### src/rtl/counter_nbit_ctrl.sv
// N-bit up/down counter with programmable top value, wrap/saturate modes,
// synchronous clear/load, tick prescaler, terminal-count pulse and compare flag.
module counter_nbit_ctrl #(
    parameter int WIDTH      = 8,
    parameter int MAX_VAL    = 2**WIDTH - 1,
    parameter int PRESCALE_W = 4
) (
    input  logic                  clk,
    input  logic                  rst_n,
    input  logic                  ena,
    input  logic                  sync_clr,
    input  logic                  load,
    input  logic [WIDTH-1:0]      load_val,
    input  logic                  up_dn,
    input  logic                  sat_mode,
    input  logic [PRESCALE_W-1:0] prescale,
    input  logic [WIDTH-1:0]      cmp_val,
    output logic [WIDTH-1:0]      count,
    output logic                  tc,
    output logic                  cmp_match
);

    localparam logic [WIDTH-1:0] MAX_V = WIDTH'(MAX_VAL);
    localparam logic [WIDTH-1:0] ZERO  = '0;
    localparam logic [WIDTH-1:0] ONE   = WIDTH'(1);

    logic [WIDTH-1:0]      count_q, count_d;
    logic [PRESCALE_W-1:0] pre_cnt_q, pre_cnt_d;
    logic                  tc_q, tc_d;
    logic                  cmp_match_q;
    logic                  tick;
    logic [WIDTH-1:0]      load_clamped;
    logic                  at_top, at_bottom;

    // >= rather than == so lowering prescale mid-phase cannot skip past the reload point
    assign tick         = (pre_cnt_q >= prescale);
    assign load_clamped = (load_val > MAX_V) ? MAX_V : load_val;
    assign at_top       = (count_q == MAX_V);
    assign at_bottom    = (count_q == ZERO);

    always_comb begin
        count_d   = count_q;
        pre_cnt_d = pre_cnt_q;
        tc_d      = 1'b0;
        if (sync_clr) begin
            count_d   = ZERO;
            pre_cnt_d = '0;
        end else if (load) begin
            count_d   = load_clamped;
            pre_cnt_d = '0;
        end else if (ena) begin
            if (tick) begin
                pre_cnt_d = '0;
                if (up_dn) begin
                    if (at_top) begin
                        tc_d    = 1'b1;
                        count_d = sat_mode ? MAX_V : ZERO;
                    end else begin
                        count_d = count_q + ONE;
                    end
                end else begin
                    if (at_bottom) begin
                        tc_d    = 1'b1;
                        count_d = sat_mode ? ZERO : MAX_V;
                    end else begin
                        count_d = count_q - ONE;
                    end
                end
            end else begin
                pre_cnt_d = pre_cnt_q + PRESCALE_W'(1);
            end
        end
    end

    // cmp_match looks at the next count so it lines up with the registered count
    always_ff @(posedge clk or negedge rst_n) begin
        if (!rst_n) begin
            count_q     <= ZERO;
            pre_cnt_q   <= '0;
            tc_q        <= 1'b0;
            cmp_match_q <= 1'b0;
        end else begin
            count_q     <= count_d;
            pre_cnt_q   <= pre_cnt_d;
            tc_q        <= tc_d;
            cmp_match_q <= (count_d == cmp_val);
        end
    end

    assign count     = count_q;
    assign tc        = tc_q;
    assign cmp_match = cmp_match_q;

endmodule

### config.mk
export PLATFORM = ihp-sg13g2
export DESIGN_NAME = counter_nbit_ctrl
export DESIGN_NICKNAME = d
export VERILOG_FILES = /design/src/rtl/counter_nbit_ctrl.sv
export SDC_FILE = /design/constraint.sdc
export NUM_CORES = 1
export LEC_CHECK = 0
export CAP_MARGIN = 40
export CORE_MARGIN = 25
export CORE_UTILIZATION = 60
export CTS_BUF_LIST = sg13g2_buf_4 sg13g2_buf_8
export DETAILED_ROUTE_END_ITERATION = 10
export DONT_BUFFER_PORTS = 1
export GPL_TIMING_DRIVEN = 0
export PLACE_DENSITY = 0.76
export RECOVER_POWER = 50
export SYNTH_ARGS = -nofsm -noshare
export SYNTH_HDL_FRONTEND = slang
export SYNTH_SLANG_ARGS = --single-unit
### constraint.sdc
create_clock -name clk -period 2.6 [get_ports clk]
set_input_delay 0.26 -clock clk [delete_from_list [all_inputs] [get_ports clk]]
set_output_delay 0.26 -clock clk [all_outputs]
set_load 0.01 [all_outputs]
### ihp-sg13g2_excerpts/config.mk
# Some lines of ihp-sg13g2/config.mk
# The design's config.mk overrides what is set with ?=.
export DONT_USE_CELLS += \
sg13g2_lgcp_1 \
sg13g2_sighold \
sg13g2_slgcp_1 \
sg13g2_dfrbp_2
export IO_PLACER_V ?= Metal2
export IO_PLACER_H ?= Metal3
export CORE_MARGIN ?= 17.5
export PLACE_DENSITY ?= 0.65
export MIN_ROUTING_LAYER    ?= Metal2
export MAX_ROUTING_LAYER    ?= Metal5
### ihp-sg13g2_excerpts/tech.lef
# Some lines of ihp-sg13g2/lef/sg13g2_tech.lef
LAYER Metal2
  TYPE ROUTING ;
  DIRECTION VERTICAL ;
  PITCH 0.48 ;
  WIDTH 0.20 ;
END Metal2
LAYER Metal3
  TYPE ROUTING ;
  DIRECTION HORIZONTAL ;
  PITCH 0.42 ;
  WIDTH 0.20 ;
END Metal3
LAYER Metal4
  TYPE ROUTING ;
  DIRECTION VERTICAL ;
  PITCH 0.48 ;
  WIDTH 0.20 ;
END Metal4
LAYER Metal5
  TYPE ROUTING ;
  DIRECTION HORIZONTAL ;
  PITCH 0.42 ;
  WIDTH 0.20 ;
END Metal5
# Some lines of ihp-sg13g2/lef/sg13g2_stdcell.lef
SITE CoreSite
  CLASS CORE ;
  SIZE 0.48 BY 3.78 ;
END CoreSite
### ihp-sg13g2_excerpts/setRC.tcl
# Some lines of ihp-sg13g2/setRC.tcl
# kohm/um and pF/um, for estimates until the routed wires are extracted.
set_layer_rc -layer Metal2 -resistance 2.53519E-03 -capacitance 1.69121E-04
set_layer_rc -layer Metal3 -resistance 1.54329E-03 -capacitance 1.82832E-04
set_layer_rc -layer Metal4 -resistance 6.31424E-04 -capacitance 1.66454E-04
set_layer_rc -layer Metal5 -resistance 6.84051E-04 -capacitance 8.57431E-05
set_wire_rc -signal -resistance 2.07259E-03 -capacitance 1.73072E-04
set_wire_rc -clock -resistance 2.48603E-03 -capacitance 1.44812E-04
### ihp-sg13g2_excerpts/cells.lib
/* Parts of the Liberty data used for synthesis and timing (excerpt, values as in the source).
   Cells: for some kinds of gate, the type with the most instances after synthesis (run 1). It also
   covers part of the worst setup path after layout (run 1). Some of that path's arcs have their
   delay table, with only the index points near the path's slews and loads. Of an arc's conditions,
   only those that set its delay on the path are kept. Other cells, attributes and tables are
   omitted. */
/* ihp-sg13g2/lib/sg13g2_stdcell_typ_1p20V_25C.lib */
library (sg13g2_stdcell_typ_1p20V_25C) {
  delay_model : table_lookup;
  capacitive_load_unit (1,pf);
  leakage_power_unit : "1pW";
  time_unit : "1ns";
  voltage_unit : "1V";
  input_threshold_pct_fall : 50;
  input_threshold_pct_rise : 50;
  nom_temperature : 25;
  nom_voltage : 1.2;
  output_threshold_pct_fall : 50;
  output_threshold_pct_rise : 50;
  slew_lower_threshold_pct_fall : 20;
  slew_lower_threshold_pct_rise : 20;
  slew_upper_threshold_pct_fall : 80;
  slew_upper_threshold_pct_rise : 80;
  operating_conditions (sg13g2_stdcell_typ_1p20V_25C) {
    process : 1;
    temperature : 25;
    voltage : 1.2;
  }
  lu_table_template (TIMING_DELAY_7x7ds1) {
    variable_1 : input_net_transition;
    variable_2 : total_output_net_capacitance;
  }
  cell (sg13g2_a21oi_1) {
    area : 9.072;
    cell_leakage_power : 114.477;
    pin (Y) {
      direction : "output";
      function : "!((A1*A2)+B1)";
    }
    pin (A1) {
      direction : "input";
      capacitance : 0.00301392;
      rise_capacitance : 0.00298592;
      fall_capacitance : 0.00304192;
    }
    pin (A2) {
      direction : "input";
      capacitance : 0.00304949;
      rise_capacitance : 0.00309582;
      fall_capacitance : 0.00300316;
    }
    pin (B1) {
      direction : "input";
      capacitance : 0.00287829;
      rise_capacitance : 0.0029488;
      fall_capacitance : 0.00280779;
    }
  }
  cell (sg13g2_a21oi_2) {
    area : 14.5152;
    pin (Y) {
      direction : "output";
      function : "!((A1*A2)+B1)";
      timing () {
        related_pin : "B1";
        timing_sense : negative_unate;
        timing_type : combinational;
        when : "(A1 * !A2)";
        cell_fall (TIMING_DELAY_7x7ds1) {
          index_1 ("0.0966, 0.174");
          index_2 ("0.001, 0.0468");
          values ( \
            "0.0394624, 0.119988", \
            "0.0497939, 0.154382" \
          );
        }
      }
    }
    pin (A1) {
      direction : "input";
      capacitance : 0.00581304;
      rise_capacitance : 0.00575811;
      fall_capacitance : 0.00586796;
    }
    pin (A2) {
      direction : "input";
      capacitance : 0.00608028;
      rise_capacitance : 0.00617136;
      fall_capacitance : 0.0059892;
    }
    pin (B1) {
      direction : "input";
      capacitance : 0.00564011;
      rise_capacitance : 0.00578165;
      fall_capacitance : 0.00549856;
    }
  }
  cell (sg13g2_and4_1) {
    area : 14.5152;
    pin (X) {
      direction : "output";
      function : "(A*B*C*D)";
      timing () {
        related_pin : "D";
        timing_sense : positive_unate;
        timing_type : combinational;
        cell_rise (TIMING_DELAY_7x7ds1) {
          index_1 ("0.0966, 0.174, 0.3294");
          index_2 ("0.001, 0.0234, 0.039");
          values ( \
            "0.167619, 0.250848, 0.296248", \
            "0.188147, 0.272422, 0.317811", \
            "0.219707, 0.306693, 0.352879" \
          );
        }
      }
    }
    pin (A) {
      direction : "input";
      capacitance : 0.00236977;
      rise_capacitance : 0.0023564;
      fall_capacitance : 0.00238314;
    }
    pin (B) {
      direction : "input";
      capacitance : 0.00249579;
      rise_capacitance : 0.00253026;
      fall_capacitance : 0.00246131;
    }
    pin (C) {
      direction : "input";
      capacitance : 0.00249119;
      rise_capacitance : 0.00253497;
      fall_capacitance : 0.00244741;
    }
    pin (D) {
      direction : "input";
      capacitance : 0.00249915;
      rise_capacitance : 0.00255237;
      fall_capacitance : 0.00244592;
    }
  }
  cell (sg13g2_inv_1) {
    area : 5.4432;
    cell_leakage_power : 63.0032;
    pin (Y) {
      direction : "output";
      function : "!(A)";
    }
    pin (A) {
      direction : "input";
      capacitance : 0.00286745;
      rise_capacitance : 0.0029192;
      fall_capacitance : 0.00281571;
    }
  }
  cell (sg13g2_nor2_1) {
    area : 7.2576;
    cell_leakage_power : 82.9235;
    pin (Y) {
      direction : "output";
      function : "!(A+B)";
    }
    pin (A) {
      direction : "input";
      capacitance : 0.00304068;
      rise_capacitance : 0.00301218;
      fall_capacitance : 0.00306918;
    }
    pin (B) {
      direction : "input";
      capacitance : 0.00291906;
      rise_capacitance : 0.00299277;
      fall_capacitance : 0.00284534;
    }
  }
  cell (sg13g2_nor4_2) {
    area : 21.7728;
    pin (Y) {
      direction : "output";
      function : "!(A+B+C+D)";
      timing () {
        related_pin : "C";
        timing_sense : negative_unate;
        timing_type : combinational;
        cell_rise (TIMING_DELAY_7x7ds1) {
          index_1 ("0.0186, 0.0966");
          index_2 ("0.001, 0.0468, 0.078");
          values ( \
            "0.0914896, 0.366506, 0.550948", \
            "0.115165, 0.392629, 0.577629" \
          );
        }
      }
    }
    pin (A) {
      direction : "input";
      capacitance : 0.00575888;
      rise_capacitance : 0.00569235;
      fall_capacitance : 0.0058254;
    }
    pin (B) {
      direction : "input";
      capacitance : 0.00571716;
      rise_capacitance : 0.00569981;
      fall_capacitance : 0.0057345;
    }
    pin (C) {
      direction : "input";
      capacitance : 0.00567206;
      rise_capacitance : 0.00570015;
      fall_capacitance : 0.00564397;
    }
    pin (D) {
      direction : "input";
      capacitance : 0.00553397;
      rise_capacitance : 0.00571868;
      fall_capacitance : 0.00534926;
    }
  }
  cell (sg13g2_o21ai_1) {
    area : 9.072;
    cell_leakage_power : 126.64;
    pin (Y) {
      direction : "output";
      function : "!((A1+A2)*B1)";
    }
    pin (A1) {
      direction : "input";
      capacitance : 0.00337155;
      rise_capacitance : 0.00346418;
      fall_capacitance : 0.00327892;
    }
    pin (A2) {
      direction : "input";
      capacitance : 0.0033406;
      rise_capacitance : 0.00352754;
      fall_capacitance : 0.00315366;
    }
    pin (B1) {
      direction : "input";
      capacitance : 0.00320963;
      rise_capacitance : 0.00329962;
      fall_capacitance : 0.00311964;
    }
  }
  cell (sg13g2_xnor2_1) {
    area : 14.5152;
    pin (Y) {
      direction : "output";
      function : "!(A^B)";
      timing () {
        related_pin : "B";
        timing_sense : positive_unate;
        timing_type : combinational;
        when : "A";
        cell_rise (TIMING_DELAY_7x7ds1) {
          index_1 ("0.0966, 0.174");
          index_2 ("0.001, 0.0234");
          values ( \
            "0.100331, 0.168662", \
            "0.121679, 0.190904" \
          );
        }
      }
    }
    pin (A) {
      direction : "input";
      capacitance : 0.00562179;
      rise_capacitance : 0.00565498;
      fall_capacitance : 0.0055886;
    }
    pin (B) {
      direction : "input";
      capacitance : 0.00508831;
      rise_capacitance : 0.00510961;
      fall_capacitance : 0.00506701;
    }
  }
}
* Use of the excerpt's cells after synthesis (run 1)
** Cells by type
- a21oi_1 :: count 24, area of all instances 217.7 µm²
- nor2_1 :: count 22, area of all instances 159.7 µm²
- o21ai_1 :: count 17, area of all instances 154.2 µm²
- inv_1 :: count 17, area of all instances 92.5 µm²
- nor4_2 :: count 5, area of all instances 108.9 µm²
- and4_1 :: count 4, area of all instances 58.1 µm²
- xnor2_1 :: count 4, area of all instances 58.1 µm²
- a21oi_2 :: count 1, area of all instances 14.5 µm²
- types not in the excerpt (27) :: count 150, area of all instances 2240.6 µm²
- all cells :: count 244, area of all instances 3104.2 µm²

* Worst setup path after layout (run 1), arc by arc
Extracted parasitics: loads include the wires, and delays are computed at the effective capacitance, not at the whole load.
** Start of the path
- Path kind :: register to register
- Clock arrival at the launching flip-flop :: 0.1691 ns
** Arc by arc
- dfrbpq_1 :: arc CLK->Q, edges rise->rise, wire delay to the input 0.0000 ns, input transition 0.0416 ns, fanout 3, output load 0.0370 pF, arc delay 0.2705 ns, output arrival 0.4396 ns
- buf_16 :: arc A->X, edges rise->rise, wire delay to the input 0.0005 ns, input transition 0.1553 ns, fanout 3, output load 0.0131 pF, arc delay 0.1146 ns, output arrival 0.5547 ns
- buf_1 :: arc A->X, edges rise->rise, wire delay to the input 0.0001 ns, input transition 0.0242 ns, fanout 8, output load 0.0459 pF, arc delay 0.1802 ns, output arrival 0.7350 ns
- nand4_1 :: arc B->Y, edges rise->fall, wire delay to the input 0.0005 ns, input transition 0.1917 ns, fanout 5, output load 0.0286 pF, arc delay 0.3590 ns, output arrival 1.0945 ns
- nor4_2 :: arc B->Y, edges fall->rise, wire delay to the input 0.0004 ns, input transition 0.3401 ns, fanout 3, output load 0.0152 pF, arc delay 0.2652 ns, output arrival 1.3601 ns
- nor3_1 :: arc C->Y, edges rise->fall, wire delay to the input 0.0002 ns, input transition 0.2024 ns, fanout 1, output load 0.0038 pF, arc delay 0.0751 ns, output arrival 1.4354 ns
- o21ai_1 :: arc B1->Y, edges fall->rise, wire delay to the input 0.0000 ns, input transition 0.0639 ns, fanout 1, output load 0.0128 pF, arc delay 0.0868 ns, output arrival 1.5222 ns
- a21oi_2 :: arc B1->Y, edges rise->fall, wire delay to the input 0.0002 ns, input transition 0.1659 ns, fanout 1, output load 0.0076 pF, arc delay 0.0635 ns, output arrival 1.5859 ns
- nor4_2 :: arc C->Y, edges fall->rise, wire delay to the input 0.0001 ns, input transition 0.0564 ns, fanout 2, output load 0.0105 pF, arc delay 0.1603 ns, output arrival 1.7463 ns
- xnor2_1 :: arc B->Y, edges rise->rise, wire delay to the input 0.0001 ns, input transition 0.1488 ns, fanout 1, output load 0.0075 pF, arc delay 0.1347 ns, output arrival 1.8810 ns
- and4_1 :: arc D->X, edges rise->rise, wire delay to the input 0.0001 ns, input transition 0.1065 ns, fanout 1, output load 0.0063 pF, arc delay 0.1900 ns, output arrival 2.0712 ns
** At the end point
- Arrival :: 2.0713 ns
- Data required time :: 2.6509 ns
- Slack :: 0.5796 ns

==> results of run 1 <==
## layer usage
| layer | GRT usage, % | vias to the layer above | routed length, um |
|---|---|---|---|
| Metal5 | 0 | - | 8 |
| Metal2 | 18.23 | 914 | 3444 |
| Metal3 | 11.69 | 120 | 3652 |
| Metal4 | 0.1940 | 2 | 631 |
| Metal1 | - | 932 | - |
## per-stage QoR
stage	area (um^2)	power [uW]	util, %
6_report	3228	531.1	66.78
5_1_grt	3228	551.9	66.78
4_1_cts	3228	529.9	66.78
3_5_place_dp	3184	451.5	65.88
3_3_place_gp	3104	443.1	64.23
2_1_floorplan	3104	419.0	-
## placed cells by master (no fill, tap or decap)
cell and instances:
buf_4 4, nor2_2 1, buf_1 11, nand2b_1 9
nor2b_1 13, or4_2 1, and3_1 3, or3_1 2
nor2_1 22, a21o_1 4, inv_1 17, a21oi_1 24
buf_8 8, nand3_1 11, xor2_1 1, and2_1 6
and3_2 1, or2_1 4, or3_2 1, xnor2_1 4
nand4_1 7, nand2_1 15, o21ai_1 17, mux2_1 2
or4_1 3, nor4_2 5, dfrbpq_1 14, nand3b_1 1
inv_2 2, buf_16 1, nor4_1 9, a22oi_1 6
a221oi_1 11, and4_1 4, a21oi_2 1, nor3_1 13
## cell type report
type                    count  area share (%)
multi-input cells         201           63.91
flip-flops and latches     14           21.25
plain buffers              10           7.701
inverters                  19           3.316
repair buffers             11           2.473
clock buffers               3           1.349
## critical path, stage by stage, from the launching register on
cell and delay, ns:
dfrbpq_1 0.27, buf_16 0.11, buf_1 0.18, nand4_1 0.36, nor4_2 0.27, nor3_1 0.08
o21ai_1 0.09, a21oi_2 0.06, nor4_2 0.16, xnor2_1 0.13, and4_1 0.19
## report_power, final
part	switching, uW	internal [uW]
combinational	74.0	63.1
sequential	12.8	301
clock	37.2	42.4
## sequential cells by signal, indices dropped and copies added, names as in the netlist
signal / flops
tc: 1
cmp_match: 1
count: 8
pre_cnt_q: 4
## cells by family after synthesis
logic type                count (synthesis)  synth area share (%)
and+or+nand+nor                         131                 41.62
DFF                                      14                 22.09
muxes                                     2                 1.169
AOI/OAI and AO/OA                        63                 21.33
xor gates and xnor gates                  5                 2.338
buffers and inverters                    29                 11.46
## worst max path at each step
stage | to | slack, ns
4_1_cts | cmp_match | 0.57
3_5_place_dp | cmp_match | 0.59
5_1_grt | cmp_match | 0.41
6_report | cmp_match | 0.58
3_3_place_gp | cmp_match | 0.85
2_1_floorplan | cmp_match | 1.14
==> out/metrics.cfg, run 1 <==
[yosys]
yosysTopAreaCellShare_pct=22.09
synthMostInstantiatedCell=a21oi_1
synth_seq_cells=14
yosys.area.top_type=dfrbpq_1
syn-num-nets=271
ys_types=35
ys.warnings.count=1
synth_flop_cell=dfrbpq_1
synth.top_cells.by_area=dfrbpq_1 22%, a21oi_1 7.0%, buf_8 6.1%, a221oi_1 5.1%, nor2_1 5.1%
synthTopCellsByCount=24 x a21oi_1, 22 x nor2_1, 17 x inv_1, 17 x o21ai_1, 15 x nand2_1
syn_area_mm2=0.003104
yosysSeqAreaShare_pct=22.09
synth_cells=244
avgSynthCellArea_um2=12.72

[worst_setup_path]
reg2reg_from=count[1]
startpoint=count[1]
cp.arrival_ns=2.07
cp_max_fo=8
critPathLaunchType=register
crit_type=register to register
r2r-end=cmp_match
required_ns=2.65
rrSetupSlack_ns=0.58
r2r_cells=10
end_kind=register

[floorplanning]
chipHeight_um=121.9
dieArea_mm2=0.01487
core_mm2=0.004834
die_w_um=121.9
rows=18
taps=0
start_util_pct=64.23
design.portCount=37

[global_routing]
antenna_found_initial=0
grtUsageTotal_pct=7.330
grt_pass1_vias=1833
grt_pass1_wl_mm=12.02
gr-total-overflow=0
grt_max_degree=15

[sta]
worst_slew_pin_slew_ns=0.3706
fin_worst_skew_ns=0.001375
drv_fanout=0
hold_ws_ns=0.1830
clock.fmax_ghz=0.4950
rsz0062_at_grt=false
slew_violations=0
fin_crit_ns=2.020
finalHoldViolCount=0
fin_crit_sh_pct=77.71
fin_setup_tns_ns=0
setup_viol=0
setup_slack_ns=0.5796
maxSlewHeadroom_pct=85.22

[cells_and_area]
nFillCells=249
drive_gt1_share_pct=9.690
multi_input_area_mm2=0.002063
nets=287
final_cells=258
area_growth_pct=3.974
diodes=0
seq_area_um2=685.8

[route]
wl_mm=7.736
wl_per_cell_um=29.98
vias=1968
first_pass_iters=4
drtIter0Drc=230
via_per_inst=7.628
post-route-drc-count=0
ant_nets=0

[power_and_ir_drop]
power_density_mw_per_mm2=164.5
peakVddDrop_mv=0.4188
p_leak_uw=0.1181

[place]
portBuffers=0
preCtsSetupSlack_ns=0.5910
gp_routability_congestion=0.5038
dp_hpwl_mm=6.583
placedCellCount=255

[outcome]
status=completed

[clock_network]
cts_tree=built
htreeDepth=1
clockBufferDepth=2
root_buffer=buf_4
cts-hold-fix-buffers=0
clkLatencyLatePin_ns=0.17
post_cts.repair.setup_buffers=0
clock-sinks=14
cts_resized=0
cts_made_buffers=3
path_clk_slew_ns=0.04

[flow_run]
cap_violations=0

[min_path]
hold_path_class=input pin to async pin

Power figures use the tool's default switching activity.
==> inputs of run 2 (changes only) <==
==> constraint.sdc (replaced) <==
create_clock -name clk -period 2 [get_ports clk]
set_input_delay 0.2 -clock clk [delete_from_list [all_inputs] [get_ports clk]]
set_output_delay 0.2 -clock clk [all_outputs]
set_load 0.01 [all_outputs]
==> run 2 against run 1 <==
Compared with the run above: via count up 0.46%; power up 30%; setup slack worse by 0.44 ns; maximum frequency up 8.9%; wire length about the same; sequential power up 30%; combinational power up 30%; flip-flop and latch count unchanged; global-route usage about the same; hold slack worse by 0.060 ns; count of clock-buffer cells in the layout unchanged.
==> out/metrics.cfg, run 2 (synthesized netlist as in run 1, its figures left out) <==
[cells_and_area]
layout_commonest_cell=a21oi_1
multi_input_area_mm2=0.002065  ; about the same
diodes=0  ; unchanged
largest_register_ffs=8  ; unchanged
nFillCells=247  ; -0.80%
drive_gt1_share_pct=11.15  ; +1.5 points
final_cell_mix=24 x a21oi_1, 22 x nor2_1, 17 x inv_1, 17 x o21ai_1, 15 x nand2_1
design_area_mm2=0.003250  ; +0.67%
final_util_pct=67.23  ; +0.45 points
final_cells=260  ; +0.78%
area_growth_pct=4.676
nets=289  ; +0.70%
seq_area_um2=685.8  ; unchanged

[route]
vias=1977  ; +0.46%
wl_mm=7.738  ; about the same
post-route-drc-count=0  ; unchanged
wl_metal4_um=801  ; +27%
ant_nets=0  ; unchanged
via_per_inst=7.604  ; -0.32%
wl_per_cell_um=29.76  ; -0.74%
metal2_length_mm=3.255  ; -5.5%
metal3_length_mm=3.681  ; +0.79%
first_pass_iters=4  ; unchanged
drtIter0Drc=220  ; -4.3%

[worst_setup_path]
cp_max_fo=8  ; unchanged
startpoint=count[4]
crit_slowest_cell=nor4_2
r2r_cells=9  ; -1
crit_type=register to register
end_kind=register
worst_path_most_repeated_cell=and4_1
slowest_delay_ns=0.29  ; -0.07 ns
critPathLaunchType=register
required_ns=2.05  ; -0.60 ns
reg2reg_from=count[4]
cp.arrival_ns=1.91  ; -0.16 ns
crit_chain=buf_8 -> buf_1 -> nor4_2 -> nand2_1 -> nand4_1 -> mux2_1 -> a221oi_1 -> and4_1 -> and4_1

[clock_network]
cts_tree=built
cts-hold-fix-buffers=0  ; unchanged
clkLatencyLatePin_ns=0.17  ; about the same
root_buffer=buf_4
path_clk_slew_ns=0.04  ; about the same
clockBufferDepth=2  ; unchanged
clock-sinks=14  ; unchanged
htreeDepth=1  ; unchanged
cts_made_buffers=3  ; unchanged

[sta]
drv_fanout=0  ; unchanged
setup_viol=0  ; unchanged
fin_worst_skew_ns=0.001380  ; +0.000004860 ns
maxSlewHeadroom_pct=85.87  ; +0.65 points
finalHoldViolCount=0  ; unchanged
rsz0062_at_grt=false
slew_violations=0  ; unchanged
worst_slew_pin_slew_ns=0.3544  ; -0.01627 ns
fin_crit_sh_pct=92.79  ; +15 points
fin_crit_ns=1.856  ; -0.1645 ns
fin_setup_tns_ns=0  ; unchanged
clock.fmax_ghz=0.5388  ; +8.9%

[floorplanning]
rows=18  ; unchanged
core_mm2=0.004834  ; unchanged
dieArea_mm2=0.01487  ; unchanged
taps=0  ; unchanged
die_w_um=121.9  ; unchanged
design.portCount=37  ; unchanged
start_util_pct=64.23  ; unchanged
chipHeight_um=121.9  ; unchanged

[power_and_ir_drop]
power.switching_uw=160.6  ; +29%
p_int_uw=529.5  ; +30%
p_seq_share_pct=59.2  ; about the same
p_clk_share_pct=15.0  ; about the same
comb_power_share_pct=25.8  ; about the same
power_density_mw_per_mm2=212.4  ; +29%
swShare_pct=23.27  ; -0.088 points
peakVddDrop_mv=0.8302  ; +98%
p_leak_uw=0.1175  ; -0.57%

[min_path]
hold_path_class=input pin to async pin

[place]
placed_cell_area_mm2=0.003184  ; unchanged
placedCellCount=255  ; unchanged
portBuffers=0  ; unchanged
dp_hpwl_mm=6.583  ; unchanged
gp_routability_congestion=0.5038  ; unchanged

[outcome]
status=completed

[global_routing]
antenna_found_initial=0  ; unchanged
grtUsageTotal_pct=7.365  ; +0.035 points
grt_max_degree=15  ; unchanged
grt_pass1_wl_mm=12.08  ; +0.47%
gr-total-overflow=0  ; unchanged
grt_pass1_vias=1840  ; +0.38%

[flow_run]
cap_violations=0  ; unchanged

[run 2: cell types whose count changed in the layout (fill, tap and decap cells not counted), sizes merged]
| cell | previous run | this run |
|---|---|---|
| buf | 24 | 26 |
[run 2: power groups by stage]
stage / Combinational (uW) / Sequential (uW) / Clock, uW
floorplan: 136 / 408 / 0
global placement: 163 / 413 / 0
detailed placement: 173 / 414 / 0
CTS: 174 / 409 / 106
global route: 195 / 411 / 113
finish: 178 / 409 / 104
[run 2: path summary, 6_finish.rpt]
kind | slack (ns) | endpoint
min reg2reg | 0.35 | pre_cnt_q[3]
max | 0.14 | cmp_match
min in group clk | 0.18 | count[2]
max in group asynchronous | 1.86 | count[6]
min | 0.12 | pre_cnt_q[2]
max reg2reg | 0.14 | cmp_match
[run 2: layer usage]
layer / vias to the layer above / share of wire, % / GRT usage, %
Metal1: 940 / - / -
Metal4: 0 / 10 / 0.1940
Metal3: 125 / 48 / 11.79
Metal5: - / 0 / 0
Metal2: 912 / 42 / 18.27
[run 2: area by class of cell]
type	instances	share of cell area, %
multi-input combinational	201	63.54
sequential	14	21.11
buffer	10	7.649
inverter	19	3.294
timing repair buffer	13	3.071
clock buffer	3	1.340
[run 2: critical path: cells and delay by family, from the launching register on]
kind | cells | cell delay (ns)
AND/OR/NAND/NOR | 5 | 0.93
flip-flops | 1 | 0.22
multiplexers | 1 | 0.19
buffers and inverters | 2 | 0.25
AO/OA/AOI/OAI | 1 | 0.15
[run 2: metrics by stage]
| step | power, uW | worst slack [ns] | hold slack (ns) |
|---|---|---|---|
| 5_1_grt | 718.2 | 0.01385 | 0.1185 |
| 3_5_place_dp | 586.9 | -0.009039 | 0.3029 |
| 2_1_floorplan | 544.7 | 0.5552 | 0.2970 |
| 4_1_cts | 688.9 | 0.09220 | 0.1264 |
| 6_report | 690.3 | 0.1442 | 0.1230 |
| 3_3_place_gp | 576.0 | 0.2542 | 0.3043 |
[run 2: what timing repair did]
action	in CTS	in global routing
cloned	0	0
setup buffers	2	0
pin swaps	1	1
setup endpoints to repair	1	1
resized for setup	0	3
==> inputs of run 3 (changes only) <==
--- a/config.mk
+++ b/config.mk
@@ -12,7 +12,8 @@
 export DETAILED_ROUTE_END_ITERATION = 10
 export DONT_BUFFER_PORTS = 1
 export GPL_TIMING_DRIVEN = 0
-export PLACE_DENSITY = 0.76
+export MAX_ROUTING_LAYER = Metal4
+export PLACE_DENSITY = 0.77
 export RECOVER_POWER = 50
 export SYNTH_ARGS = -nofsm -noshare
 export SYNTH_HDL_FRONTEND = slang
==> constraint.sdc (replaced) <==
create_clock -name clk -period 2.3 [get_ports clk]
set_input_delay 0.23 -clock clk [delete_from_list [all_inputs] [get_ports clk]]
set_output_delay 0.23 -clock clk [all_outputs]
set_load 0.01 [all_outputs]
==> run 3 against run 2 <==
Compared with the run above: core utilization fell by 0.45 points; maximum frequency down 9.9%; wire length barely moved; die area unchanged; largest power group unchanged.
==> out/metrics.cfg, run 3 (synthesized netlist as in run 1, its figures left out) <==
[outcome]
status=completed

[clock_network]
htreeDepth=1  ; unchanged
cts_tree=built
cts_made_buffers=3  ; unchanged
clockBufferDepth=2  ; unchanged
path_clk_slew_ns=0.04  ; about the same
cts-hold-fix-buffers=0  ; unchanged
cts_resized=0  ; unchanged
clock-sinks=14  ; unchanged
post_cts.repair.setup_buffers=0  ; -2
root_buffer=buf_4
clkLatencyLatePin_ns=0.17  ; about the same

[global_routing]
grtUsageTotal_pct=10.21  ; +2.8 points
gr-total-overflow=0  ; unchanged
grt_pass1_wl_mm=12.19  ; +0.89%
antenna_found_initial=0  ; unchanged
grt_max_degree=15  ; unchanged
grt_pass1_vias=1897  ; +3.1%

[sta]
setup_viol=0  ; unchanged
fin_setup_tns_ns=0  ; unchanged
worst_slew_pin_slew_ns=0.3539  ; -0.0004740 ns
rsz0062_at_grt=false
clock.fmax_ghz=0.4854  ; -9.9%
hold_ws_ns=0.1539  ; +0.03090 ns
fin_crit_ns=2.060  ; +0.2043 ns
setup_slack_ns=0.2399  ; +0.09569 ns
fin_worst_skew_ns=0.002717  ; +0.001337 ns
slew_violations=0  ; unchanged
fin_crit_sh_pct=89.57  ; -3.2 points
finalHoldViolCount=0  ; unchanged
drv_fanout=0  ; unchanged
maxSlewHeadroom_pct=85.89  ; about the same

[floorplanning]
taps=0  ; unchanged
rows=18  ; unchanged
dieArea_mm2=0.01487  ; unchanged
die_w_um=121.9  ; unchanged
start_util_pct=64.23  ; unchanged
core_mm2=0.004834  ; unchanged
design.portCount=37  ; unchanged
chipHeight_um=121.9  ; unchanged

[route]
vias=1987  ; +0.51%
first_pass_iters=5  ; +1
drtIter0Drc=212  ; -3.6%
via_per_inst=7.702  ; +1.3%
post-route-drc-count=0  ; unchanged
wl_mm=7.735  ; about the same
ant_nets=0  ; unchanged
wl_per_cell_um=29.98  ; +0.74%

[cells_and_area]
drive_gt1_share_pct=9.690  ; -1.5 points
diodes=0  ; unchanged
design_area_mm2=0.003228  ; -0.67%
largest_register_ffs=8  ; unchanged
layout_commonest_cell=a21oi_1
nets=287  ; -0.69%
area_growth_pct=3.974
final_cell_mix=24 x a21oi_1, 22 x nor2_1, 17 x inv_1, 17 x o21ai_1, 15 x nand2_1

[power_and_ir_drop]
power.switching_uw=142.4  ; -11%
comb_power_share_pct=25.8  ; about the same
p_leak_uw=0.1150  ; -2.1%
p_seq_share_pct=59.1  ; about the same
peakVddDrop_mv=0.6477  ; -22%
p_int_uw=460.0  ; -13%
power_density_mw_per_mm2=186.6  ; -12%
p_clk_share_pct=15.1  ; about the same
swShare_pct=23.63  ; +0.36 points

[place]
gp_routability_congestion=0.6767  ; +34%
placed_cell_area_mm2=0.003184  ; unchanged
dp_hpwl_mm=6.472  ; -1.7%
portBuffers=0  ; unchanged
preCtsSetupSlack_ns=0.2968  ; +0.3059 ns

[worst_setup_path]
reg2reg_from=count[1]
worst_path_most_repeated_cell=nor4_2
cp_max_fo=8  ; unchanged
crit_slowest_cell=nand4_1
critPathTopFamily=simple AND/OR/NAND/NOR gates
cp.depth=10  ; +1
cp.arrival_ns=2.11  ; +0.20 ns
critPathLaunchType=register
crit_type=register to register
slowest_delay_ns=0.34  ; +0.05 ns
r2r-end=cmp_match
crit_chain=buf_16 -> buf_1 -> nand4_1 -> nor4_2 -> nor3_1 -> o21ai_1 -> a21oi_2 -> nor4_2 -> xnor2_1 -> and4_1
startpoint=count[1]
crit_end=cmp_match
end_kind=register
critical_path_buf_inv_count=2  ; unchanged
required_ns=2.35  ; +0.30 ns
r2r_cells=10  ; +1
rrSetupSlack_ns=0.24  ; +0.10 ns

[min_path]
hold_path_class=input pin to async pin

[flow_run]
cap_violations=0  ; unchanged

==> run 3: routing by layer <==
metal,track usage (%),up-vias,wire length [um]
Metal5,-,-,0
Metal4,0.2586,0,663
Metal3,10.90,143,3435
Metal2,19.27,906,3636
Metal1,-,938,-
==> run 3: layout make-up <==
class / count / area [um^2]
Clock buffer: 3 / 43.55
Multi-Input combinational cell: 201 / 2063
Timing Repair Buffer: 11 / 79.83
Sequential cell: 14 / 685.8
Inverter: 19 / 107.1
Fill cell: 258 / 1606
Buffer: 10 / 248.6
==> run 3: worst min-delay path by stage <==
stage,start,to,slack (ns),cells past startpoint
after floorplan,pre_cnt_q[3],pre_cnt_q[3],0.30,2
after global placement,rst_n,pre_cnt_q[2],0.33,0
after detailed placement,rst_n,pre_cnt_q[2],0.33,0
after CTS,rst_n,pre_cnt_q[2],0.16,0
after global routing,rst_n,pre_cnt_q[2],0.14,0
final,rst_n,count[2],0.15,0
==> run 3: per-stage QoR <==
| stage | std cells | util (%) | power (uW) |
|---|---|---|---|
| global placement | 244 | 64.23 | 502.1 |
| floorplan | 244 | - | 473.7 |
| global route | 258 | 66.78 | 627.6 |
| CTS | 258 | 66.78 | 601.2 |
| finish | 258 | 66.78 | 602.5 |
| detailed placement | 255 | 65.88 | 509.9 |
==> run 3: power groups by stage <==
stage	combinational, uW	clock [uW]	sequential [uW]
finish	156	90.8	356
floorplan	119	0	355
global route	168	103	357
CTS	150	94.6	356
global placement	142	0	360
detailed placement	149	0	360
